This design was run with modified .lib files in place of the original ASAP7 PDK's. Gate delays, capacitances and power were changed (see the excerpt below), so these are not the results of the original ASAP7. The PDK's .lef, .gds and wire RC files are unchanged.

<file path="src/rtl/fifo_arb_pkg.sv">
`default_nettype none
// ============================================================================
// Package     : fifo_arb_pkg
// Description : Shared types and constants for the round-robin FIFO arbiter.
//               Holds the arbiter FSM state encoding and the legal ranges
//               of the arbiter parameters.
// Revision    : 1.0 - initial release
// ============================================================================
package fifo_arb_pkg;

    // Arbiter FSM: IDLE arbitrates, GRANT forwards beats of one requester.
    typedef enum logic [0:0] {
        IDLE  = 1'b0,
        GRANT = 1'b1
    } arb_state_t;

    localparam int c_MIN_NUM_IN    = 2;
    localparam int c_MAX_NUM_IN    = 16;
    localparam int c_MIN_MAX_BURST = 2;

endpackage : fifo_arb_pkg
`default_nettype wire

</file>
<file path="src/rtl/fifo_rr_arb_rr_pick.sv">
`default_nettype none
// ============================================================================
// Module      : rr_pick
// Description : Combinational rotate-priority encoder. Returns the first
//               requester with its request bit set, searching upward from
//               (i_last + 1) mod NUM_IN and wrapping around.
// Ports       : i_req   - request vector, one bit per requester
//               i_last  - index of the previously served requester
//               o_grant - index of the winning requester (0 when none)
//               o_any   - high when at least one request bit is set
// Revision    : 1.0 - initial release
// ============================================================================
module rr_pick #(
    parameter int NUM_IN = 4
) (
    input  logic [NUM_IN-1:0]         i_req,
    input  logic [$clog2(NUM_IN)-1:0] i_last,
    output logic [$clog2(NUM_IN)-1:0] o_grant,
    output logic                      o_any
);

    localparam int SRC_W = $clog2(NUM_IN);

    logic [SRC_W-1:0] w_idx;

    // Offsets 1..NUM_IN from the last winner; offset NUM_IN is the last
    // winner itself, so it only wins when nobody else is requesting.
    always_comb begin
        o_grant = '0;
        o_any   = 1'b0;
        w_idx   = '0;
        for (int i = 1; i <= NUM_IN; i++) begin
            w_idx = SRC_W'((int'(i_last) + i) % NUM_IN);
            if (!o_any && i_req[w_idx]) begin
                o_any   = 1'b1;
                o_grant = w_idx;
            end
        end
    end

endmodule : rr_pick
`default_nettype wire

</file>
<file path="src/rtl/fifo_rr_arb.sv">
`default_nettype none
// ============================================================================
// Module      : fifo_rr_arb
// Description : Round-robin packet arbiter feeding a downstream FIFO. Holds a
//               grant for one requester until end-of-packet or MAX_BURST
//               beats, forwarding beats through a single output register.
// Ports       : i_clk, i_rst        - clock, asynchronous active-high reset
//               i_val/i_dat/i_eop   - per-requester beat valid/data/last
//               o_rdy               - per-requester accept (at most one high)
//               o_val/o_dat/o_eop   - downstream beat valid/data/last
//               o_src               - requester index of the current beat
//               i_rdy               - downstream ready
//               o_busy              - high while a grant is held
// Revision    : 1.0 - initial release
// ============================================================================
module fifo_rr_arb
    import fifo_arb_pkg::*;
#(
    parameter int NUM_IN    = 4,
    parameter int DAT_BITS  = 8,
    parameter int MAX_BURST = 16
) (
    input  logic                         i_clk,
    input  logic                         i_rst,
    input  logic [NUM_IN-1:0]            i_val,
    input  logic [NUM_IN*DAT_BITS-1:0]   i_dat,
    input  logic [NUM_IN-1:0]            i_eop,
    output logic [NUM_IN-1:0]            o_rdy,
    output logic                         o_val,
    output logic [DAT_BITS-1:0]          o_dat,
    output logic                         o_eop,
    output logic [$clog2(NUM_IN)-1:0]    o_src,
    input  logic                         i_rdy,
    output logic                         o_busy
);

    localparam int SRC_W = $clog2(NUM_IN);
    localparam int CNT_W = $clog2(MAX_BURST) + 1;

    if (NUM_IN < c_MIN_NUM_IN || NUM_IN > c_MAX_NUM_IN) begin : g_bad_num_in
        $fatal(1, "fifo_rr_arb: NUM_IN must be in 2..16");
    end
    if (MAX_BURST < c_MIN_MAX_BURST || (MAX_BURST & (MAX_BURST - 1)) != 0) begin : g_bad_max_burst
        $fatal(1, "fifo_rr_arb: MAX_BURST must be a power of 2, at least 2");
    end

    arb_state_t            state_q, state_d;
    logic [SRC_W-1:0]      grant_q;
    logic [SRC_W-1:0]      last_q;
    logic [CNT_W-1:0]      cnt_q;
    logic                  val_q;
    logic [DAT_BITS-1:0]   dat_q;
    logic                  eop_q;
    logic [SRC_W-1:0]      src_q;

    logic [SRC_W-1:0]      w_pick;
    logic                  w_any;
    logic                  w_rdy_g;
    logic                  w_acc;
    logic                  w_rel;
    logic                  w_eop_g;
    logic [DAT_BITS-1:0]   w_dat_g;
    logic [CNT_W-1:0]      w_cnt_inc;

    rr_pick #(
        .NUM_IN (NUM_IN)
    ) u_rr_pick (
        .i_req   (i_val),
        .i_last  (last_q),
        .o_grant (w_pick),
        .o_any   (w_any)
    );

    assign w_dat_g   = i_dat[grant_q*DAT_BITS +: DAT_BITS];
    assign w_eop_g   = i_eop[grant_q];
    assign w_cnt_inc = cnt_q + 1'b1;
    assign w_acc     = w_rdy_g & i_val[grant_q];
    // End of packet and burst limit on the same beat is one release.
    assign w_rel     = w_acc & (w_eop_g | (w_cnt_inc == CNT_W'(MAX_BURST)));

    // ------------------------------------------------------------------
    // FSM: state register
    // ------------------------------------------------------------------
    always_ff @(posedge i_clk or posedge i_rst) begin
        if (i_rst) begin
            state_q <= IDLE;
        end else begin
            state_q <= state_d;
        end
    end

    // ------------------------------------------------------------------
    // FSM: next state
    // ------------------------------------------------------------------
    always_comb begin
        state_d = state_q;
        case (state_q)
            IDLE:    if (w_any) state_d = GRANT;
            GRANT:   if (w_rel) state_d = IDLE;
            default: state_d = IDLE;
        endcase
    end

    // ------------------------------------------------------------------
    // FSM: outputs. The granted requester may push a beat whenever the
    // output register is empty or being drained this cycle.
    // ------------------------------------------------------------------
    always_comb begin
        o_rdy   = '0;
        o_busy  = 1'b0;
        w_rdy_g = 1'b0;
        if (state_q == GRANT) begin
            o_busy         = 1'b1;
            w_rdy_g        = ~val_q | i_rdy;
            o_rdy[grant_q] = w_rdy_g;
        end
    end

    // ------------------------------------------------------------------
    // Grant, burst counter and round-robin pointer
    // ------------------------------------------------------------------
    always_ff @(posedge i_clk or posedge i_rst) begin
        if (i_rst) begin
            grant_q <= '0;
            last_q  <= SRC_W'(NUM_IN - 1);
            cnt_q   <= '0;
        end else if (state_q == IDLE && w_any) begin
            grant_q <= w_pick;
            cnt_q   <= '0;
        end else if (w_acc) begin
            cnt_q <= w_cnt_inc;
            if (w_rel) begin
                last_q <= grant_q;
            end
        end
    end

    // ------------------------------------------------------------------
    // Output register: load on accept, clear when drained without refill
    // ------------------------------------------------------------------
    always_ff @(posedge i_clk or posedge i_rst) begin
        if (i_rst) begin
            val_q <= 1'b0;
            dat_q <= '0;
            eop_q <= 1'b0;
            src_q <= '0;
        end else if (w_acc) begin
            val_q <= 1'b1;
            dat_q <= w_dat_g;
            eop_q <= w_eop_g;
            src_q <= grant_q;
        end else if (i_rdy) begin
            val_q <= 1'b0;
        end
    end

    assign o_val = val_q;
    assign o_dat = dat_q;
    assign o_eop = eop_q;
    assign o_src = src_q;

endmodule : fifo_rr_arb
`default_nettype wire

</file>
<file path="config.mk">
export PLATFORM = asap7
export DESIGN_NAME = fifo_rr_arb
export DESIGN_NICKNAME = d
export VERILOG_FILES = /design/src/rtl/fifo_arb_pkg.sv /design/src/rtl/fifo_rr_arb_rr_pick.sv /design/src/rtl/fifo_rr_arb.sv
export SDC_FILE = /design/constraint.sdc
export NUM_CORES = 1
export LEC_CHECK = 0
export BUFFER_PORTS_ARGS = -buffer_cell BUFx2_ASAP7_75t_R
export CAP_MARGIN = 40
export CORE_ASPECT_RATIO = 0.5
export CORE_MARGIN = 2.5
export CORE_UTILIZATION = 45
export CORNER = WC
export DETAILED_ROUTE_END_ITERATION = 10
export PLACE_DENSITY = 0.74
export SETUP_SLACK_MARGIN = 10.0
export SLEW_MARGIN = 20
export SYNTH_ARGS = -nofsm -noshare
export SYNTH_HDL_FRONTEND = slang
export SYNTH_HIERARCHICAL = 1
export SYNTH_MINIMUM_KEEP_SIZE = 0
export SYNTH_SLANG_ARGS = --single-unit
export WC_NLDM_LIB_FILES = /design/modified/asap7sc7p5t_AO_RVT_SS_nldm_211120.lib /design/modified/asap7sc7p5t_INVBUF_RVT_SS_nldm_220122.lib /design/modified/asap7sc7p5t_OA_RVT_SS_nldm_211120.lib /design/modified/asap7sc7p5t_SIMPLE_RVT_SS_nldm_211120.lib /design/modified/asap7sc7p5t_SEQ_RVT_SS_nldm_220123.lib
</file>
<file path="constraint.sdc">
# times in ps, capacitances in fF
create_clock -name i_clk -period 285 [get_ports i_clk]
set_input_delay 57 -clock i_clk [delete_from_list [all_inputs] [get_ports i_clk]]
set_output_delay 57 -clock i_clk [all_outputs]
set_load 2 [all_outputs]
</file>
<file path="asap7_excerpts/config.mk">
# Some lines of asap7/config.mk
# The design's config.mk overrides what is set with ?=.
export DONT_USE_CELLS          = *x1p*_ASAP7* *xp*_ASAP7*
export DONT_USE_CELLS          += SDF* ICG*
export MIN_ROUTING_LAYER       ?= M2
export MIN_CLK_ROUTING_LAYER   ?= M4
export MAX_ROUTING_LAYER       ?= M7
</file>
<file path="asap7_excerpts/tech.lef">
# Some lines of asap7/lef/asap7_tech_1x_201209.lef
LAYER M1
  TYPE ROUTING ;
  DIRECTION VERTICAL ;
  PITCH 0.036 ;
  WIDTH 0.018 ;
END M1
LAYER M2
  TYPE ROUTING ;
  DIRECTION HORIZONTAL ;
  WIDTH 0.018 ;
  PITCH 0.045 0.036 ;
END M2
LAYER M3
  TYPE ROUTING ;
  DIRECTION VERTICAL ;
  PITCH 0.036 ;
  WIDTH 0.018 ;
END M3
LAYER M4
  TYPE ROUTING ;
  DIRECTION HORIZONTAL ;
  PITCH 0.048 ;
  WIDTH 0.024 ;
END M4
LAYER M5
  TYPE ROUTING ;
  DIRECTION VERTICAL ;
  PITCH 0.048 ;
  WIDTH 0.024 ;
END M5
LAYER M6
  TYPE ROUTING ;
  DIRECTION HORIZONTAL ;
  PITCH 0.064 ;
  WIDTH 0.032 ;
END M6
LAYER M7
  TYPE ROUTING ;
  DIRECTION VERTICAL ;
  PITCH 0.064 ;
  WIDTH 0.032 ;
  TYPE ROUTING ;
  DIRECTION VERTICAL ;
END M7
# Some lines of asap7/lef/asap7sc7p5t_28_R_1x_220121a.lef
SITE asap7sc7p5t
  CLASS CORE ;
  SIZE 0.054 BY 0.270 ;
END asap7sc7p5t
</file>
<file path="asap7_excerpts/setRC.tcl">
# Some lines of asap7/setRC.tcl
# Resistance in kohm and capacitance in fF, per um of wire. Final timing uses extracted values instead.
set_layer_rc -layer M2 -resistance 4.62311E-02 -capacitance 1.84542E-01
set_layer_rc -layer M3 -resistance 3.63251E-02 -capacitance 1.53955E-01
set_layer_rc -layer M4 -resistance 2.03083E-02 -capacitance 1.89434E-01
set_layer_rc -layer M5 -resistance 1.93005E-02 -capacitance 1.71593E-01
set_layer_rc -layer M6 -resistance 1.18619E-02 -capacitance 1.76146E-01
set_layer_rc -layer M7 -resistance 1.25311E-02 -capacitance 1.47030E-01
set_wire_rc -signal -resistance 3.23151E-02 -capacitance 1.73323E-01
set_wire_rc -clock -resistance 5.13971E-02 -capacitance 1.44549E-01
</file>
<file path="asap7_excerpts/modified/cells.lib">
/* Modified .lib (not the original ASAP7 values) */
/* An excerpt, not the whole library; the values are the modified ones that the flow read. It holds,
   for a selection of cell families, the type with the most total area after synthesis (run 1). It
   also covers part of the worst setup path after layout (run 1). Some of that path's arcs have
   their delay table, with only the index points near the path's slews and loads. Further tables are
   examples, with their first few index points only. Units and nominal conditions, the same in each
   file, are given once. Everything else is left out. */
/* /design/modified/asap7sc7p5t_AO_RVT_SS_nldm_211120.lib (modified) */
library (asap7sc7p5t_AO_RVT_SS_nldm_211120) {
  delay_model : table_lookup;
  capacitive_load_unit (1,ff);
  leakage_power_unit : "1pW";
  time_unit : "1ps";
  voltage_unit : "1V";
  nom_voltage : 0.63;
  lu_table_template (delay_template_7x7_x1) {
    variable_1 : input_net_transition;
    variable_2 : total_output_net_capacitance;
  }
  cell (AO21x1_ASAP7_75t_R) {
    area : 0.08748;
    leakage_power () {
      value : 2744.38;
    }
    pin (Y) {
      direction : output;
      function : "(A1 * A2) + (B)";
      timing () {
        related_pin : "A1";
        timing_sense : positive_unate;
        timing_type : combinational;
        cell_rise (delay_template_7x7_x1) {
          index_1 ("5, 10");
          index_2 ("0.72, 1.44");
          values ( \
            "24.5304, 29.7503", \
            "25.7857, 31.0087" \
          );
        }
      }
    }
    pin (A1) {
      direction : input;
      capacitance : 0.375589;
    }
    pin (A2) {
      direction : input;
      capacitance : 0.385624;
    }
    pin (B) {
      direction : input;
      capacitance : 0.386273;
    }
  }
}
/* /design/modified/asap7sc7p5t_INVBUF_RVT_SS_nldm_220122.lib (modified) */
library (asap7sc7p5t_INVBUF_RVT_SS_nldm_211120) {
  lu_table_template (delay_template_7x7_x1) {
    variable_1 : input_net_transition;
    variable_2 : total_output_net_capacitance;
  }
  power_lut_template (power_template_7x7_x1) {
    variable_1 : input_transition_time;
    variable_2 : total_output_net_capacitance;
  }
  cell (BUFx12f_ASAP7_75t_R) {
    area : 0.26244;
    pin (Y) {
      direction : output;
      function : "A";
      timing () {
        related_pin : "A";
        timing_sense : positive_unate;
        timing_type : combinational;
        cell_fall (delay_template_7x7_x1) {
          index_1 ("5, 10, 20");
          index_2 ("5.76, 11.52, 23.04");
          values ( \
            "19.4273, 22.2901, 27.0329", \
            "20.9089, 23.7546, 28.5658", \
            "23.8286, 26.6829, 31.4418" \
          );
        }
      }
    }
    pin (A) {
      direction : input;
      capacitance : 1.97997;
    }
  }
  cell (BUFx2_ASAP7_75t_R) {
    area : 0.0729;
    leakage_power () {
      value : 3074.02;
    }
    pin (Y) {
      direction : output;
      function : "A";
    }
    pin (A) {
      direction : input;
      capacitance : 0.460915;
    }
  }
  cell (BUFx3_ASAP7_75t_R) {
    area : 0.08748;
    pin (Y) {
      direction : output;
      function : "A";
      timing () {
        related_pin : "A";
        timing_sense : positive_unate;
        timing_type : combinational;
        cell_rise (delay_template_7x7_x1) {
          index_1 ("5, 10, 20, 40");
          index_2 ("1.44, 2.88");
          values ( \
            "17.7221, 20.8176", \
            "19.1755, 22.2578", \
            "22.2573, 25.3192", \
            "27.7559, 30.853" \
          );
        }
        cell_fall (delay_template_7x7_x1) {
          index_1 ("20, 40, 80");
          index_2 ("1.44, 2.88");
          values ( \
            "24.6708, 27.4506", \
            "30.3721, 33.1307", \
            "39.0598, 42.0829" \
          );
        }
      }
    }
    pin (A) {
      direction : input;
      capacitance : 0.534813;
    }
  }
  cell (INVx1_ASAP7_75t_R) {
    area : 0.04374;
    leakage_power () {
      value : 777.874;
    }
    pin (Y) {
      direction : output;
      function : "!A";
      timing () {
        related_pin : "A";
        timing_sense : negative_unate;
        timing_type : combinational;
        cell_rise (delay_template_7x7_x1) {
          index_1 ("10, 20");
          index_2 ("0.72, 1.44");
          values ( \
            "7.37447, 10.3478", \
            "9.5823, 12.6181" \
          );
        }
      }
      internal_power () {
        related_pin : "A";
        rise_power (power_template_7x7_x1) {
          index_1 ("5, 10, 20");
          index_2 ("0.72, 1.44, 2.88");
          values ( \
            "0.0795791, 0.0808076, 0.0816809", \
            "0.0773042, 0.0790553, 0.0800847", \
            "0.0746976, 0.0759082, 0.0771983" \
          );
        }
      }
    }
    pin (A) {
      direction : input;
      capacitance : 0.509314;
    }
  }
}
/* /design/modified/asap7sc7p5t_OA_RVT_SS_nldm_211120.lib (modified) */
library (asap7sc7p5t_OA_RVT_SS_nldm_211120) {
  lu_table_template (delay_template_7x7_x1) {
    variable_1 : input_net_transition;
    variable_2 : total_output_net_capacitance;
  }
  power_lut_template (power_template_7x7_x1) {
    variable_1 : input_transition_time;
    variable_2 : total_output_net_capacitance;
  }
  cell (OA31x2_ASAP7_75t_R) {
    area : 0.2187;
    leakage_power () {
      value : 3426.04;
    }
    pin (Y) {
      direction : output;
      function : "(A1 * B1) + (A2 * B1) + (A3 * B1)";
      timing () {
        related_pin : "A1";
        timing_sense : positive_unate;
        timing_type : combinational;
        cell_rise (delay_template_7x7_x1) {
          index_1 ("5, 10");
          index_2 ("1.44, 2.88, 5.76");
          values ( \
            "25.3173, 29.3715, 36.2424", \
            "26.2448, 30.3115, 37.16" \
          );
        }
      }
      internal_power () {
        related_pin : "B1";
        when : "(!A1 * !A2 * A3)";
        rise_power (power_template_7x7_x1) {
          index_1 ("5, 10, 20");
          index_2 ("1.44, 2.88");
          values ( \
            "0.0923407, 0.0956278", \
            "0.0915193, 0.0945571", \
            "0.0903837, 0.0933209" \
          );
        }
      }
    }
    pin (A1) {
      direction : input;
      capacitance : 0.65692;
    }
    pin (A2) {
      direction : input;
      capacitance : 0.660327;
    }
    pin (A3) {
      direction : input;
      capacitance : 0.803272;
    }
    pin (B1) {
      direction : input;
      capacitance : 0.372926;
    }
  }
}
/* /design/modified/asap7sc7p5t_SIMPLE_RVT_SS_nldm_211120.lib (modified) */
library (asap7sc7p5t_SIMPLE_RVT_SS_nldm_211120) {
  lu_table_template (delay_template_7x7_x1) {
    variable_1 : input_net_transition;
    variable_2 : total_output_net_capacitance;
  }
  cell (AND5x1_ASAP7_75t_R) {
    area : 0.11664;
    leakage_power () {
      value : 1774.16;
    }
    pin (Y) {
      direction : output;
      function : "(A * B * C * D * E)";
      timing () {
        related_pin : "A";
        timing_sense : positive_unate;
        timing_type : combinational;
        cell_rise (delay_template_7x7_x1) {
          index_1 ("5, 10, 20");
          index_2 ("5.76, 11.52, 23.04");
          values ( \
            "85.1101, 123.268, 197.947", \
            "86.1249, 124.301, 198.937", \
            "88.3375, 126.52, 201.177" \
          );
        }
      }
    }
    pin (A) {
      direction : input;
      capacitance : 0.322286;
    }
    pin (B) {
      direction : input;
      capacitance : 0.290168;
    }
    pin (C) {
      direction : input;
      capacitance : 0.289281;
    }
    pin (D) {
      direction : input;
      capacitance : 0.289088;
    }
    pin (E) {
      direction : input;
      capacitance : 0.314561;
    }
  }
  cell (NAND2x1_ASAP7_75t_R) {
    area : 0.08748;
    leakage_power () {
      value : 1325.87;
    }
    pin (Y) {
      direction : output;
      function : "(!A) + (!B)";
      timing () {
        related_pin : "A";
        timing_sense : negative_unate;
        timing_type : combinational;
        cell_rise (delay_template_7x7_x1) {
          index_1 ("5, 10");
          index_2 ("0.72, 1.44, 2.88");
          values ( \
            "14.9452, 19.6842, 28.9624", \
            "16.5869, 21.3665, 30.6832" \
          );
        }
      }
    }
    pin (A) {
      direction : input;
      capacitance : 0.91565;
    }
    pin (B) {
      direction : input;
      capacitance : 0.9152;
    }
  }
  cell (NOR2x1_ASAP7_75t_R) {
    area : 0.08748;
    leakage_power () {
      value : 2258.73;
    }
    pin (Y) {
      direction : output;
      function : "(!A * !B)";
      timing () {
        related_pin : "A";
        timing_sense : negative_unate;
        timing_type : combinational;
        cell_rise (delay_template_7x7_x1) {
          index_1 ("5, 10, 20");
          index_2 ("0.72, 1.44, 2.88");
          values ( \
            "8.36682, 11.1569, 16.6761", \
            "9.34608, 12.1568, 17.6987", \
            "11.0413, 13.8731, 19.4487" \
          );
        }
      }
    }
    pin (A) {
      direction : input;
      capacitance : 0.723958;
    }
    pin (B) {
      direction : input;
      capacitance : 0.735854;
    }
  }
  cell (OR2x2_ASAP7_75t_R) {
    area : 0.08748;
    leakage_power () {
      value : 2737.3;
    }
    pin (Y) {
      direction : output;
      function : "(A) + (B)";
    }
    pin (A) {
      direction : input;
      capacitance : 0.402079;
    }
    pin (B) {
      direction : input;
      capacitance : 0.413798;
    }
  }
  cell (OR3x1_ASAP7_75t_R) {
    area : 0.08748;
    pin (Y) {
      direction : output;
      function : "(A) + (B) + (C)";
      timing () {
        related_pin : "A";
        timing_sense : positive_unate;
        timing_type : combinational;
        cell_fall (delay_template_7x7_x1) {
          index_1 ("5, 10");
          index_2 ("0.72, 1.44, 2.88");
          values ( \
            "39.8754, 45.3269, 54.2721", \
            "40.6027, 46.0737, 55.0171" \
          );
        }
      }
    }
    pin (A) {
      direction : input;
      capacitance : 0.466802;
    }
    pin (B) {
      direction : input;
      capacitance : 0.434268;
    }
    pin (C) {
      direction : input;
      capacitance : 0.43471;
    }
  }
  cell (TIEHIx1_ASAP7_75t_R) {
    area : 0.04374;
    leakage_power () {
      value : 1.63635;
    }
    pin (H) {
      direction : output;
      function : "1";
    }
  }
  cell (XNOR2x2_ASAP7_75t_R) {
    area : 0.16038;
    leakage_power () {
      value : 5674.33;
    }
    pin (Y) {
      direction : output;
      function : "(A * B) + (!A * !B)";
      timing () {
        related_pin : "A";
        timing_sense : positive_unate;
        timing_type : combinational;
        when : "B";
        cell_rise (delay_template_7x7_x1) {
          index_1 ("5, 10, 20");
          index_2 ("1.44, 2.88");
          values ( \
            "29.0033, 34.3559", \
            "30.207, 35.5614", \
            "32.5793, 37.9239" \
          );
        }
      }
    }
    pin (A) {
      direction : input;
      capacitance : 0.775884;
    }
    pin (B) {
      direction : input;
      capacitance : 0.73856;
    }
  }
}
/* /design/modified/asap7sc7p5t_SEQ_RVT_SS_nldm_220123.lib (modified) */
library (asap7sc7p5t_SEQ_RVT_SS_nldm_220123) {
  lu_table_template (delay_template_7x7) {
    variable_1 : input_net_transition;
    variable_2 : total_output_net_capacitance;
  }
  power_lut_template (passive_power_template_7x1) {
    variable_1 : input_transition_time;
  }
  cell (DFFASRHQNx1_ASAP7_75t_R) {
    area : 0.37908;
    leakage_power () {
      value : 8289.09;
    }
    pin (QN) {
      direction : output;
      function : "IQN";
      timing () {
        related_pin : "CLK";
        timing_sense : non_unate;
        timing_type : rising_edge;
        cell_fall (delay_template_7x7) {
          index_1 ("20, 40");
          index_2 ("0.72, 1.44, 2.88");
          values ( \
            "72.9972, 80.9452, 93.0181", \
            "78.8667, 86.8139, 98.8949" \
          );
        }
      }
    }
    pin (CLK) {
      direction : input;
      capacitance : 0.295108;
      internal_power () {
        when : "(!D * !RESETN * !SETN * !QN)";
        rise_power (passive_power_template_7x1) {
          index_1 ("5, 10, 20");
          values ( \
            "0.229249, 0.227552, 0.224862" \
          );
        }
      }
    }
    pin (D) {
      direction : input;
      capacitance : 0.358911;
    }
    pin (RESETN) {
      direction : input;
      capacitance : 0.478737;
    }
    pin (SETN) {
      direction : input;
      capacitance : 0.697959;
    }
    ff (IQN,IQNN) {
      clear : "!SETN";
      clocked_on : "CLK";
      next_state : "!D";
      preset : "!RESETN";
    }
  }
}
</file>
The following results are with the modified .lib, not the original.
Word level (Yosys, flattened, before mapping)
Index checks and enable logic that the tools add are counted.
{ "classes": {"n_reduce_logical": 11, "bitwise": 8, "eq_ne": 1, "n_shift": 1, "muxes": 32, "addsub": 5, "magnitude_cmp": 6} }
{ "op_table": {"columns": ["op", "count"], "rows": [
  ["$shiftx A32 B6 Y8", 1],
  ["$mux W1", 17],
  ["$lt A2 B3 Y1 const B", 5],
  ["$bmux W1 S2", 6],
  ["$mux W5", 2],
  ["$mux W2", 4],
  ["$add A5 B1 Y5 const B", 1],
  ["$eq A5 B5 Y1 const B", 1],
  ["$logic_and A1 B1 Y1", 5],
  ["$add A2 B1 Y2 const B", 2],
  ["$add A2 B2 Y2 const B", 2],
  ["$and A4 B4 Y4", 1],
  ["$mux W4", 1],
  ["$reduce_bool A2 Y1", 2],
  ["$logic_not A1 Y1", 3],
  ["$not A1 Y1", 3],
  ["$reduce_and A3 Y1", 1],
  ["$and A1 B1 Y1", 2],
  ["$demux W1 S2", 1],
  ["$ge A2 B1 Y1 const B", 1],
  ["$or A1 B1 Y1", 2],
  ["$pmux W1 S2", 1]
]} }
{ "totals": {"regBits": 22, "wordCells": 72, "out_inout_bits": 17, "input_bits": 43} }

Logic depth before layout (Yosys ltp)
Gate-level depths: netlist (run 1).
{ "logic_depth": {"ltp_word": 16, "mapped_depth": 8, "depth_no_buf": 6} }

By module
Netlist (run 1), hierarchy kept.
{ "by_module_without_submodules": {"columns": ["module", "seq_area_each_um2", "area_each_um2", "n_inst", "cells_per_inst"], "rows": [
  ["fifo_rr_arb", 8.340, 25.967, 1, 202],
  ["rr_pick", 0.000, 1.458, 1, 17]
]} }

Worst setup path before layout (run 1)
No wires, ideal clock.
{ "synth_path": {"path_kind": "register to register", "start": "reg grant_q[0]", "end": "reg cnt_q[4]", "period_less_slack_ps": 315.8, "t_required_ps": 257.6, "arrival_ps": 288.4, "stages_incl_launch_ff": 7, "path_slack_ps": -30.8, "path_buffers": 2, "setup_time_ps": 27.4, "cell_sequence": "DFFASRHQNx1 > BUFx6f > INVx1 > AO211x2 > AND3x2 > AO221x1 > BUFx3"} }
{ "synth_via": {"elab_chain_len": 4} }
{ "synth_rtl": {"columns": ["item", "line", "rtl"], "rows": [
  ["from (decl)", "fifo_rr_arb.sv:48", "logic [SRC_W-1:0] grant_q;"],
  ["from (signal assigned)", "fifo_rr_arb.sv:128", "grant_q <= w_pick;"],
  ["$bmux W1 S2", "fifo_rr_arb.sv:77", "assign w_acc = w_rdy_g & i_val[grant_q];"],
  ["$mux W1 (not written as such)", "fifo_rr_arb.sv:77", null],
  ["$and A1 B1 Y1", "fifo_rr_arb.sv:77", null],
  ["$reduce_bool A2 Y1 (no line)", null, null],
  ["to (signal assigned)", "fifo_rr_arb.sv:131", "cnt_q <= w_cnt_inc;"],
  ["to (decl)", "fifo_rr_arb.sv:50", "logic [CNT_W-1:0] cnt_q;"]
]} }
Every way passes these cells. The select of a mux whose other input is x is not followed.
A chain may end at the register's enable or synchronous reset.

Worst setup path in the final report (run 1)
{ "layout_path": {"start": "reg grant_q[0]", "end": "out o_rdy[3]"} }
{ "layout_via": {"elab_chain_len": 6, "word_cells_on_any_way": 7, "cone_classes": "order compare: 2; mux: 3; bitwise: 1; reduce/logical: 1"} }
{ "layout_rtl": {"columns": ["item", "line", "rtl"], "rows": [
  ["$lt A2 B3 Y1 (not written as such) or $ge A2 B1 Y1 (tied branches)", "fifo_rr_arb.sv:115", "o_rdy[grant_q] = w_rdy_g;"],
  ["$logic_and A1 B1 Y1 (not written as such)", "fifo_rr_arb.sv:115", null],
  ["$mux W1 (not written as such)", "fifo_rr_arb.sv:115", null],
  ["$demux W1 S2 *", "fifo_rr_arb.sv:115", null],
  ["$and A4 B4 Y4 (no line) *", null, null],
  ["$mux W4 *", "fifo_rr_arb.sv:112", "if (state_q == GRANT) begin"],
  ["to (decl)", "fifo_rr_arb.sv:28", "output logic [NUM_IN-1:0] o_rdy,"]
]} }
Mark *: on every way between the ends. The rest lies on a longest branch, timed or not.

Use of the excerpt's cells after synthesis (run 1)
{ "synth_cell_usage": {"columns": ["cell_type", "count", "area_um2"], "rows": [
  ["DFFASRHQNx1", 22, 8.340],
  ["OA31x2", 10, 2.187],
  ["INVx1", 39, 1.706],
  ["BUFx2", 21, 1.531],
  ["AO21x1", 14, 1.225],
  ["NAND2x1", 14, 1.225],
  ["OR2x2", 11, 0.962],
  ["NOR2x1", 5, 0.437],
  ["OR3x1", 5, 0.437],
  ["AND5x1", 3, 0.350],
  ["BUFx3", 4, 0.350],
  ["XNOR2x2", 1, 0.160],
  ["TIEHIx1", 1, 0.044],
  ["other types (19)", 69, 8.471],
  ["all cells", 219, 27.425]
]} }

Slew, load and delay along the final worst setup path (run 1)
Extracted parasitics: loads include the wires, and delays are computed at the effective capacitance, not at the whole load.
{ "layout_path_start": {"path_kind": "register to output", "launch_clk_at_ps": 57.8} }
{ "layout_arcs": {"columns": ["cell_type", "arc", "edge_in_out", "input_wire_delay_ps", "input_slew_ps", "output_load_fF", "arc_delay_ps", "t_out_ps"], "rows": [
  ["DFFASRHQNx1", "CLK->QN", "rise->fall", 0.0, 24.0, 2.38, 89.9, 147.7],
  ["BUFx3", "A->Y", "fall->fall", 0.1, 47.1, 2.64, 34.2, 182.0],
  ["BUFx12f", "A->Y", "fall->fall", 0.2, 14.3, 3.60, 21.1, 203.3],
  ["OR3x1", "A->Y", "fall->fall", 0.3, 8.8, 0.69, 40.2, 243.8],
  ["INVx1", "A->Y", "fall->rise", 0.1, 18.0, 0.76, 9.3, 253.1],
  ["BUFx3", "A->Y", "rise->rise", 0.1, 10.6, 2.32, 21.1, 274.3]
]} }
{ "layout_capture": {"arrival_ps": 274.7, "t_required_ps": 228.0, "path_slack_ps": -46.7} }

The following results are with the modified .lib, not the original.
==> results of run 1 <==
## flip-flops by register name (all words and copies together) (netlist names)
name and cells:
grant_q 2, state_q 1, last_q 2, cnt_q 5
o_val 1, o_src 2, o_dat 8, o_eop 1
## what timing repair did
action                     in CTS  in global routing
setup buffers                  12                  7
resized for setup              22                  9
setup endpoints to repair      24                 25
pin swaps                      11                  9
hold endpoints to repair        0                  0
gates cloned                    4                  0
## final cells by class
cell class | count | area [um2]
sequential | 22 | 8.34
tie | 22 | 0.962
tap | 38 | 1.11
timing repair buffer | 102 | 9.35
fill | 291 | 18.4
inverter | 39 | 1.76
multi-input combinational | 130 | 15.9
clock buffer | 4 | 0.394
## logic make-up after synthesis
family / after synthesis / share of synthesized area [%]
buffers and inverters: 66 / 14.0
AOI/OAI and AO/OA: 78 / 37.4
DFF: 22 / 30.4
other: 1 / 0.159
and+or+nand+nor: 51 / 17.4
xor gates and xnor gates: 1 / 0.585
## critical path, cell delays in order, from the launching register on
cell and delay (ps):
DFFASRHQNx1 90, BUFx3 34, BUFx12f 21, OR3x1 40, INVx1 9, BUFx3 21
## placed cells by master, fill, tap and decap left out, types with 2 or more instances in the layout
cell type | netlist | layout
AND2x2 | 2 | 2
AND2x4 | 2 | 2
AND3x1 | 3 | 3
AND5x2 | 0 | 3
AO211x2 | 2 | 2
AO21x1 | 14 | 14
AO221x1 | 3 | 3
AO31x2 | 2 | 2
AOI21x1 | 10 | 10
BUFx12f | 0 | 2
BUFx2 | 21 | 55
BUFx3 | 4 | 30
BUFx4 | 0 | 3
BUFx4f | 1 | 2
BUFx6f | 1 | 14
DFFASRHQNx1 | 22 | 22
INVx1 | 39 | 36
INVx2 | 0 | 2
NAND2x1 | 14 | 13
NOR2x1 | 5 | 4
OA211x2 | 14 | 14
OA21x2 | 8 | 8
OA22x2 | 2 | 2
OA31x2 | 10 | 10
OAI21x1 | 11 | 11
OR2x2 | 11 | 11
OR3x1 | 5 | 5
OR4x1 | 3 | 3
TIEHIx1 | 1 | 22
## report_power, final
| part | internal [W] | total, W | switching [W] |
|---|---|---|---|
| logic | 0.000233 | 0.000434 | 0.000200 |
| clock network | 0.0000156 | 0.0000323 | 0.0000167 |
| registers | 0.000130 | 0.000149 | 0.0000193 |
| total | 0.000379 | 0.000616 | 0.000236 |
## metrics by stage
step | power, W | TNS (ps) | worst slack [ps]
final | 0.000616 | -744 | -46.7
after global routing | 0.000642 | -926 | -55.5
after CTS | 0.000598 | -598 | -44.1
after detailed placement | 0.000506 | -202 | -15.0
after global placement | 0.000499 | -113 | -8.50
after floorplan | 0.000451 | -155 | -15.7
## per-layer routing
layer,vias to the layer above,global-route usage (%)
M1,912,-
M2,1245,10.6
M3,160,10.5
M4,38,1.83
M5,0,2.87
M6,0,0
M7,-,0
## final timing paths
kind / depth (start not counted) / slack (ps) / to / from
setup / recovery: 5 / -47 / o_rdy[3] / grant_q[0]
hold / removal: 2 / 12 / o_dat[2] / i_rst
setup reg to reg: 6 / -39 / cnt_q[4] / grant_q[0]
hold reg to reg: 2 / 77 / o_src[0] / o_src[0]
max in group asynchronous: 3 / 199 / state_q / i_rst
min in group i_clk: 3 / 40 / o_val / i_rdy
==> summary.md, run 1 <==
| Metric | Value |
|---|---|
| Status | finished, violations left |
| Failing checks | negative setup slack |
| DP Area | 33.8 um2 |
| Critical path required time | 228 ps |
| Largest net degree at the start of global routing | 17 |
| Critical path class | flip-flop to primary output |
| Routed vias | between 2k and 2.5k |
| Critical path data arrival time | 275 ps |
| CTS tree | done |
| Fmax | 3020 MHz |
| Final worst slack | -46.7 ps |
| Final std cells w/o fill | 357 |
| I/O pin count | 60 |
| Avg Vias per Cell | 6.60 |
| M4 Wirelength | 68 um |
| Power density cells | 16300 mW/mm2 |
| Max-cap violations | 0 |
| Slew @ Worst Pin | 86.1 ps |
| Top sig layer | M5 |
| Ys Warns | 33 |
| Flops & latches, synth | 22 |
| Final setup viols | 24 |
| Yosys cell types | 32 |
| Placed cells | 332 |
| Hold_buf cts | 0 |
| Antenna Diode Count | 0 |
| Final GP Congestion | about 0.53 |
| DRT Wirelength | 752 um |
| Avg WL per Cell | 2.11 um |
| Final worst path period share | 116% |
| Fraction of registers with async set or reset after synthesis | between 90% and 100% |
| Synth area leader | DFFASRHQNx1 |
| DRT M2 WL | 264 um |
| Fin. max-slew vios | 0 |
| Die area | roughly 170 um2 |
| Slew HR | 73.1% |
| Drt drc | 0 |
| Clock-pin slew on the worst setup and hold paths | 25 ps |
| Final HPWL DP | 592 um |
| Total GRT Usage | 5.31% |
| Final-stage net count | 363 |
| CTS H-tree depth | 1 |
| Num rows | 19 |
| Max FO, Critical Path | 5 |
| ANT nets after route | 0 |
| Number of port buffers | ~60 |
| Total core area | 56.2 um2 |
| Ys flop type | DFFASRHQNx1 |
| Synth top cells by count | 39 x INVx1, 22 x DFFASRHQNx1, 21 x BUFx2 |
| Drt initial violations | between 40 and 50 |
| CTS root buffer | BUFx4 |
| Netlist Area Pre-Place | about 27 um2 |
| Fin Clk Skew | 3.11 ps |
| CP Launch Type | flip-flop |
| Mean Syn Cell Area | about 0.13 um2 |
| Final hold vios | 0 |
| Setup crit end kind | primary output |
| Layout area overhead | 38.0% |
| Count leader, synth | INVx1 |
| CTS max path bufs | 2 |
| DIE HEIGHT | 10.5 um |
| Router iterations before antenna repair | 3 |
| Clk Latency, worst-skew pair | roughly 58 ps |
| First-pass GRT wire length | 1170 um |
| Register area share after synthesis | between 30% and 40% |
| Post-layout min period | 332 ps |
| Final core utilization | 67.3% |
| Share of layout cells above drive strength 1 | 53.3% |
| Finished Cell Area | ~38 um2 |
| Starting Density | between 40% and 50% |
| Syn Inst Count | between 200 and 250 |
| Hold slack | 11.7 ps |
| RSZ-0062 raised after global routing | true |
| Clk sink count | 22 |
| CTS Buf Count | 3 |
| Synth area leaders | DFFASRHQNx1 30%, OA31x2 8.0%, INVx1 6.2% |
| Leak | 654 nW |
| Share of the synthesized area in the top cell type | 30.4% |
| M3 routed WL | 356 um |
| Vias in the first global route | 2338 |
| Hold Crit Class | input port to async pin |
| Total grt overflow | 0 |
| Max VDD drop | 9.54 mV |
| Die W | 16.0 um |
(Power assumes the default switching activity.)
==> run 2, diff against run 1 <==
CORE_ASPECT_RATIO = 1.25   (was 0.5)
CORE_MARGIN = default   (was 2.5)
SLEW_MARGIN = 40   (was 20)
The following results are with the modified .lib, not the original.
==> summary.md, run 2 (synthesis results as in run 1) <==
| Metric | Value |
|---|---|
| Status | finished, violations left (unchanged) |
| Failing checks | negative setup slack (unchanged) |
| CTS max path bufs | 2 (unchanged) |
| Starting Density | 45.9% (was 48.8%) |
| Vias in the first global route | 2375 (was 2338) |
| Die area | 96.4 um2 (was 169 um2) |
| WP buf/inv | 4 (unchanged) |
| ANT nets after route | 0 (unchanged) |
| Hold Crit Class | input port to async pin (unchanged) |
| Drt drc | 0 (unchanged) |
| Multi-input gate area | 15.9 um2 (about the same) |
| Hold_buf cts | 0 (unchanged) |
| Drt initial violations | 51 (was 41) |
| DRT Wirelength | 646 um (was 752 um) |
| Post-layout min period | 317 ps (was 332 ps) |
| Number of port buffers | 59 (unchanged) |
| Finished Cell Area | 38.0 um2 (was 37.8 um2) |
| DIE HEIGHT | 10.7 um (was 10.5 um) |
| Num rows | 32 (was 19) |
| Total core area | 59.7 um2 (was 56.2 um2) |
| CTS tree | done (unchanged) |
| Max reg flops | 8 (unchanged) |
| Final worst slack | -31.8 ps (was -46.7 ps) |
| Slew HR | 56.0% (was 73.1%) |
| RSZ-0062 raised after global routing | true (unchanged) |
| Slew @ Worst Pin | 141 ps (was 86.1 ps) |
| Total GRT Usage | 8.62% (was 5.31%) |
| Reg-to-reg endpoint | o_eop (was cnt_q[4]) |
| Final hold vios | 0 (unchanged) |
| Clk sink count | 22 (unchanged) |
| Final setup viols | 23 (was 24) |
| Share of layout cells above drive strength 1 | 52.4% (was 53.3%) |
| Max-cap violations | 0 (unchanged) |
| CTS Buf Count | 3 (unchanged) |
| Die W | 8.98 um (was 16.0 um) |
| M3 routed WL | 338 um (was 356 um) |
| Total Power | 0.000596 W (was 0.000616 W) |
| I/O pin count | 60 (unchanged) |
| CTS H-tree depth | 1 (unchanged) |
| CP Launch Type | flip-flop (unchanged) |
| Fin Clk Skew | 3.70 ps (was 3.11 ps) |
| Worst reg2reg setup slack | -26 ps (was -39 ps) |
| Critical path data arrival time | 260 ps (was 275 ps) |
| CTS root buffer | BUFx2 (was BUFx4) |
| Max FO, Critical Path | 6 (was 5) |
| Start of the worst register-to-register path | grant_q[0] (unchanged) |
| Leak | 633 nW (was 654 nW) |
| Power density cells | 15700 mW/mm2 (was 16300 mW/mm2) |
| Clk Latency, worst-skew pair | 52 ps (was 58 ps) |
| Fmax | 3160 MHz (was 3020 MHz) |
| Reg area | 8.34 um2 (unchanged) |
| Most frequent cells in the layout | 58 x BUFx2, 37 x INVx1, 28 x BUFx3 (was 55 x BUFx2, 36 x INVx1, 30 x BUFx3) |
| DP Area | 34.8 um2 (was 33.8 um2) |
| Avg Vias per Cell | 6.24 (was 6.60) |
| Router iterations before antenna repair | 2 (was 3) |
| Antenna Diode Count | 0 (unchanged) |
| Final worst path period share | 111% (was 116%) |
| Final GP Congestion | 0.519 (was 0.527) |
| Commonest non-fill, non-tap cell in the layout | BUFx2 (unchanged) |
| Final-stage net count | 360 (was 363) |
| Crit-path leading delay family | flip-flops (unchanged) |
| Largest net degree at the start of global routing | 23 (was 17) |
| Routed vias | 2364 (was 2355) |
| M4 Wirelength | 57 um (was 68 um) |
| Clock-pin slew on the worst setup and hold paths | 37 ps (was 25 ps) |
| Max VDD drop | 3.86 mV (was 9.54 mV) |
| Cells along the critical path | BUFx6f > INVx4 > BUFx6f > AND3x1 > BUFx3 (was BUFx3 > BUFx12f > OR3x1 > INVx1 > BUFx3) |
| Total grt overflow | 0 (unchanged) |
| Critical path required time | 228 ps (about the same) |
| Worst R2R Path Depth | 6 (unchanged) |
| Final HPWL DP | 484 um (was 592 um) |
| DRT M2 WL | 204 um (was 264 um) |
| First-pass GRT wire length | 1050 um (was 1170 um) |
| Avg WL per Cell | 1.70 um (was 2.11 um) |
| Slowest stage delay, CP | 88 ps (was 90 ps) |
| Fin. max-slew vios | 0 (unchanged) |
| Setup crit end kind | primary output (unchanged) |
| FILL cells | 317 (was 291) |
| Slowest CP cell | DFFASRHQNx1 (unchanged) |
| Critical path class | flip-flop to primary output (unchanged) |
| Layout area overhead | 38.4% (was 38.0%) |
| Worst path most repeated cell | BUFx6f (was BUFx3) |
run 2: cell count changes in the layout (fill, tap and decap cells not counted), sizes merged:
cell,previous run,this run
BUF,106,102
run 2: metal layers:
layer  vias to the layer above  part of all wire [%]  GRT usage (%)
M1                         905                     -              -
M2                        1251                    32           16.9
M3                         166                    52           18.9
M4                          42                   8.8           1.84
M5                           0                   7.1           4.21
M6                           0                     0              0
M7                           -                     0              0
run 2: area by class of cell:
| type | instances | area share, % |
|---|---|---|
| clock buffers | 3 | 0.576 |
| inverters | 39 | 4.65 |
| multi-input cells | 130 | 41.8 |
| flip-flops and latches | 22 | 22.0 |
| well taps | 64 | 4.92 |
| tie cells | 22 | 2.53 |
| repair buffers | 99 | 23.5 |
run 2: power by group:
group	internal (W)	total (W)	leakage, nW	switching (W)
registers	0.000130	0.000147	115	0.0000177
logic	0.000226	0.000425	513	0.000198
clock network	0.00000710	0.0000236	4.61	0.0000165
total	0.000363	0.000596	633	0.000232
run 2: worst max path at each step:
| stage | from | endpoint | cells past startpoint |
|---|---|---|---|
| floorplan | grant_q[0] | cnt_q[1] | 6 |
| global route | o_val | o_rdy[3] | 5 |
| global placement | grant_q[0] | cnt_q[4] | 5 |
| detailed placement | grant_q[0] | cnt_q[1] | 5 |
| CTS | o_val | o_rdy[3] | 5 |
| finish | grant_q[0] | o_rdy[1] | 5 |
run 2: what timing repair did:
item / CTS / global route
pin swaps: 19 / 8
setup buffers: 12 / 1
cloned: 2 / 1
gates resized for setup: 28 / 0
endpoints found under the setup margin: 24 / 25
run 2: through the flow:
stage	hold slack (ps)	util [%]	setup slack (ps)	instances	TNS, ps
3_3_place_gp	75.4	58.2	-5.54	360	-34.8
3_5_place_dp	75.5	58.2	-9.73	360	-86.0
2_1_floorplan	64.8	-	-15.7	240	-155
4_1_cts	33.7	63.3	-32.8	377	-382
5_1_grt	34.7	63.6	-43.3	379	-626
6_report	32.7	63.6	-31.8	379	-458
run 2: worst register-to-register path: cells and delay by family (launching register included):
kind / cells / stage delay (ps)
buf+inv: 2 / 59
flops: 1 / 88
compound gates: 2 / 58
simple gates: 2 / 82
==> run 3, diff against run 2 <==
CELL_PAD_IN_SITES_DETAIL_PLACEMENT = 1   (was default)
CELL_PAD_IN_SITES_GLOBAL_PLACEMENT = 2   (was default)
CORE_UTILIZATION = 30   (was 45)
PLACE_DENSITY = default   (was 0.74)
PLACE_DENSITY_LB_ADDON = 0.1   (was default)
The following results are with the modified .lib, not the original.
==> summary.md, run 3 (synthesis results as in run 1) <==
| Metric | Value |
|---|---|
| Commonest non-fill, non-tap cell in the layout | BUFx2 (unchanged) |
| First-pass GRT wire length | 1130 um (was 1050 um) |
| Antenna Diode Count | 0 (unchanged) |
| Total GRT Usage | 6.55% (was 8.62%) |
| Drt drc | 0 (unchanged) |
| Leak | 582 nW (was 633 nW) |
| Max reg flops | 8 (unchanged) |
| Final core utilization | 41.6% (was 63.6%) |
| Reg-to-reg endpoint | o_dat[2] (was o_eop) |
| Power density cells | 15300 mW/mm2 (was 15700 mW/mm2) |
| Worst R2R Path Depth | 6 (unchanged) |
| I/O pin count | 60 (unchanged) |
| Drt initial violations | 26 (was 51) |
| DIE HEIGHT | 12.7 um (was 10.7 um) |
| Final std cells w/o fill | 387 (was 379) |
| Die area | 134 um2 (was 96.4 um2) |
| CTS Buf Count | 3 (unchanged) |
| Post-layout min period | 321 ps (was 317 ps) |
| Final HPWL DP | 552 um (was 484 um) |
| Worst reg2reg setup slack | -36 ps (was -26 ps) |
| Layout area overhead | 35.5% (was 38.4%) |
| Critical path class | flip-flop to flip-flop (was flip-flop to primary output) |
| ANT nets after route | 0 (unchanged) |
| CTS root buffer | BUFx2 (unchanged) |
| DRT Wirelength | 704 um (was 646 um) |
| Share of layout cells above drive strength 1 | 51.1% (was 52.4%) |
| Largest net degree at the start of global routing | 23 (unchanged) |
| Die W | 10.6 um (was 8.98 um) |
| CP Launch Type | flip-flop (unchanged) |
| Slew HR | 53.4% (was 56.0%) |
| Critical path required time | 315 ps (was 228 ps) |
| Final setup viols | 23 (unchanged) |
| Slowest CP cell | DFFASRHQNx1 (unchanged) |
| Place WS | -31.6 ps (was -9.73 ps) |
| Final worst slack | -35.9 ps (was -31.8 ps) |
| Max VDD drop | 3.00 mV (was 3.86 mV) |
| Slew @ Worst Pin | 149 ps (was 141 ps) |
| Routed vias | 2206 (was 2364) |
| Fin. max-slew vios | 0 (unchanged) |
| Fin Clk Skew | 3.77 ps (was 3.70 ps) |
| Number of port buffers | 59 (unchanged) |
| Total grt overflow | 0 (unchanged) |
| Avg Vias per Cell | 5.70 (was 6.24) |
| Hold Crit Class | input port to async pin (unchanged) |
| Vias in the first global route | 2300 (was 2375) |
| Fmax | 3120 MHz (was 3160 MHz) |
| Avg WL per Cell | 1.82 um (was 1.70 um) |
| Final worst path period share | 113% (was 111%) |
| Critical path data arrival time | 351 ps (was 260 ps) |
| Starting Density | 30.7% (was 45.9%) |
| RSZ-0062 raised after global routing | true (unchanged) |
| Final hold vios | 0 (unchanged) |
| Multi-input gate area | 15.8 um2 (was 15.9 um2) |
| CTS tree | done (unchanged) |
| Setup crit end kind | flip-flop (was primary output) |
| Cells along the critical path | BUFx3 > AND2x4 > AO211x2 > AND3x4 > BUFx6f > AOI21x1 (was BUFx6f > INVx4 > BUFx6f > AND3x1 > BUFx3) |
| Clk Latency, worst-skew pair | 53 ps (was 52 ps) |
| Most frequent cells in the layout | 59 x BUFx2, 36 x INVx1, 28 x BUFx3 (was 58 x BUFx2, 37 x INVx1, 28 x BUFx3) |
| Clk sink count | 22 (unchanged) |
| Start of the worst register-to-register path | grant_q[0] (unchanged) |
| Reg area | 8.34 um2 (unchanged) |
| Clock-pin slew on the worst setup and hold paths | 38 ps (was 37 ps) |
| Max-cap violations | 0 (unchanged) |
| Slowest stage delay, CP | 98 ps (was 88 ps) |
| Router iterations before antenna repair | 2 (unchanged) |
| Max FO, Critical Path | 7 (was 6) |
| Status | finished, violations left (unchanged) |
| Setup crit end | o_dat[2] (was o_rdy[1]) |
| CTS H-tree depth | 1 (unchanged) |
| WP depth | 6 (was 5) |
| WP buf/inv | 2 (was 4) |
| Finished Cell Area | 37.2 um2 (was 38.0 um2) |
| Placed cells | 371 (was 360) |
| CP Launch Point | grant_q[0] (unchanged) |
| FILL cells | 601 (was 317) |
| Total core area | 89.3 um2 (was 59.7 um2) |
| DP Area | 34.7 um2 (was 34.8 um2) |
| Failing checks | negative setup slack (unchanged) |
| CTS max path bufs | 2 (unchanged) |
| Final-stage net count | 354 (was 360) |
| Crit-path leading delay family | flip-flops (unchanged) |
| Final GP Congestion | 0.508 (was 0.519) |
| Num rows | 39 (was 32) |
-- run 3: changes by cell type in the layout (fill, tap and decap cells not counted) --
cell     delta
BUFx12f     -2
BUFx2       +1
BUFx4       -2
BUFx6f      -3
INVx1       -1
INVx2       +1
INVx3       +1
INVx4       -1
NAND2x1     +2
NAND2x2     -2
-- run 3: cell type report --
cell class | instances | area share [%]
Timing Repair Buffer | 93 | 21.1
Tap cell | 78 | 6.12
Tie cell | 22 | 2.59
Sequential cell | 22 | 22.4
Multi-Input combinational cell | 130 | 42.4
Inverter | 39 | 4.75
Clock buffer | 3 | 0.588
-- run 3: what timing repair did --
item / CTS / global route
resized for setup: 20 / 2
setup buffers: 14 / 0
endpoints found under the hold margin: 0 / 0
pin swaps: 18 / 2
cloned: 0 / 0
endpoints found under the setup margin: 24 / 25
hold buffers: 0 / 0
-- run 3: stage by stage --
| stage | hold WS, ps | TNS [ps] | power, W |
|---|---|---|---|
| 3_3_place_gp | 76.4 | -284 | 0.000506 |
| 3_5_place_dp | 75.4 | -351 | 0.000508 |
| 6_report | 32.5 | -609 | 0.000570 |
| 4_1_cts | 34.9 | -586 | 0.000578 |
| 2_1_floorplan | 64.8 | -155 | 0.000451 |
| 5_1_grt | 38.0 | -822 | 0.000603 |
-- run 3: worst min path at each step --
stage | startpoint | end | slack [ps] | cells past startpoint
finish | i_rst | o_dat[0] | 33 | 2
global route | i_rst | o_dat[0] | 38 | 2
CTS | i_rst | o_dat[3] | 35 | 2
detailed placement | o_src[0] | o_src[0] | 75 | 2
global placement | o_src[0] | o_src[0] | 76 | 2
floorplan | i_rst | cnt_q[0] | 65 | 1
-- run 3: power by group --
part	internal [W]	total (W)	switching, W
logic	0.000207	0.000397	0.000189
clock network	0.00000711	0.0000243	0.0000172
registers	0.000130	0.000149	0.0000192
-- run 3: routing by layer --
layer | wire length, um | track usage (%) | part of all wire (%)
M2 | 277 | 13.9 | 39
M3 | 369 | 14.6 | 52
M4 | 31 | 1.10 | 4.4
M5 | 26 | 1.85 | 3.7
M6 | 0 | 0 | 0
M7 | 0 | 0 | 0
-- run 3: worst reg2reg max path, stage by stage (launching register included) --
cell	delay [ps]
DFFASRHQNx1	98
BUFx3	35
AND2x4	28
AO211x2	43
AND3x4	51
BUFx6f	27
AOI21x1	16
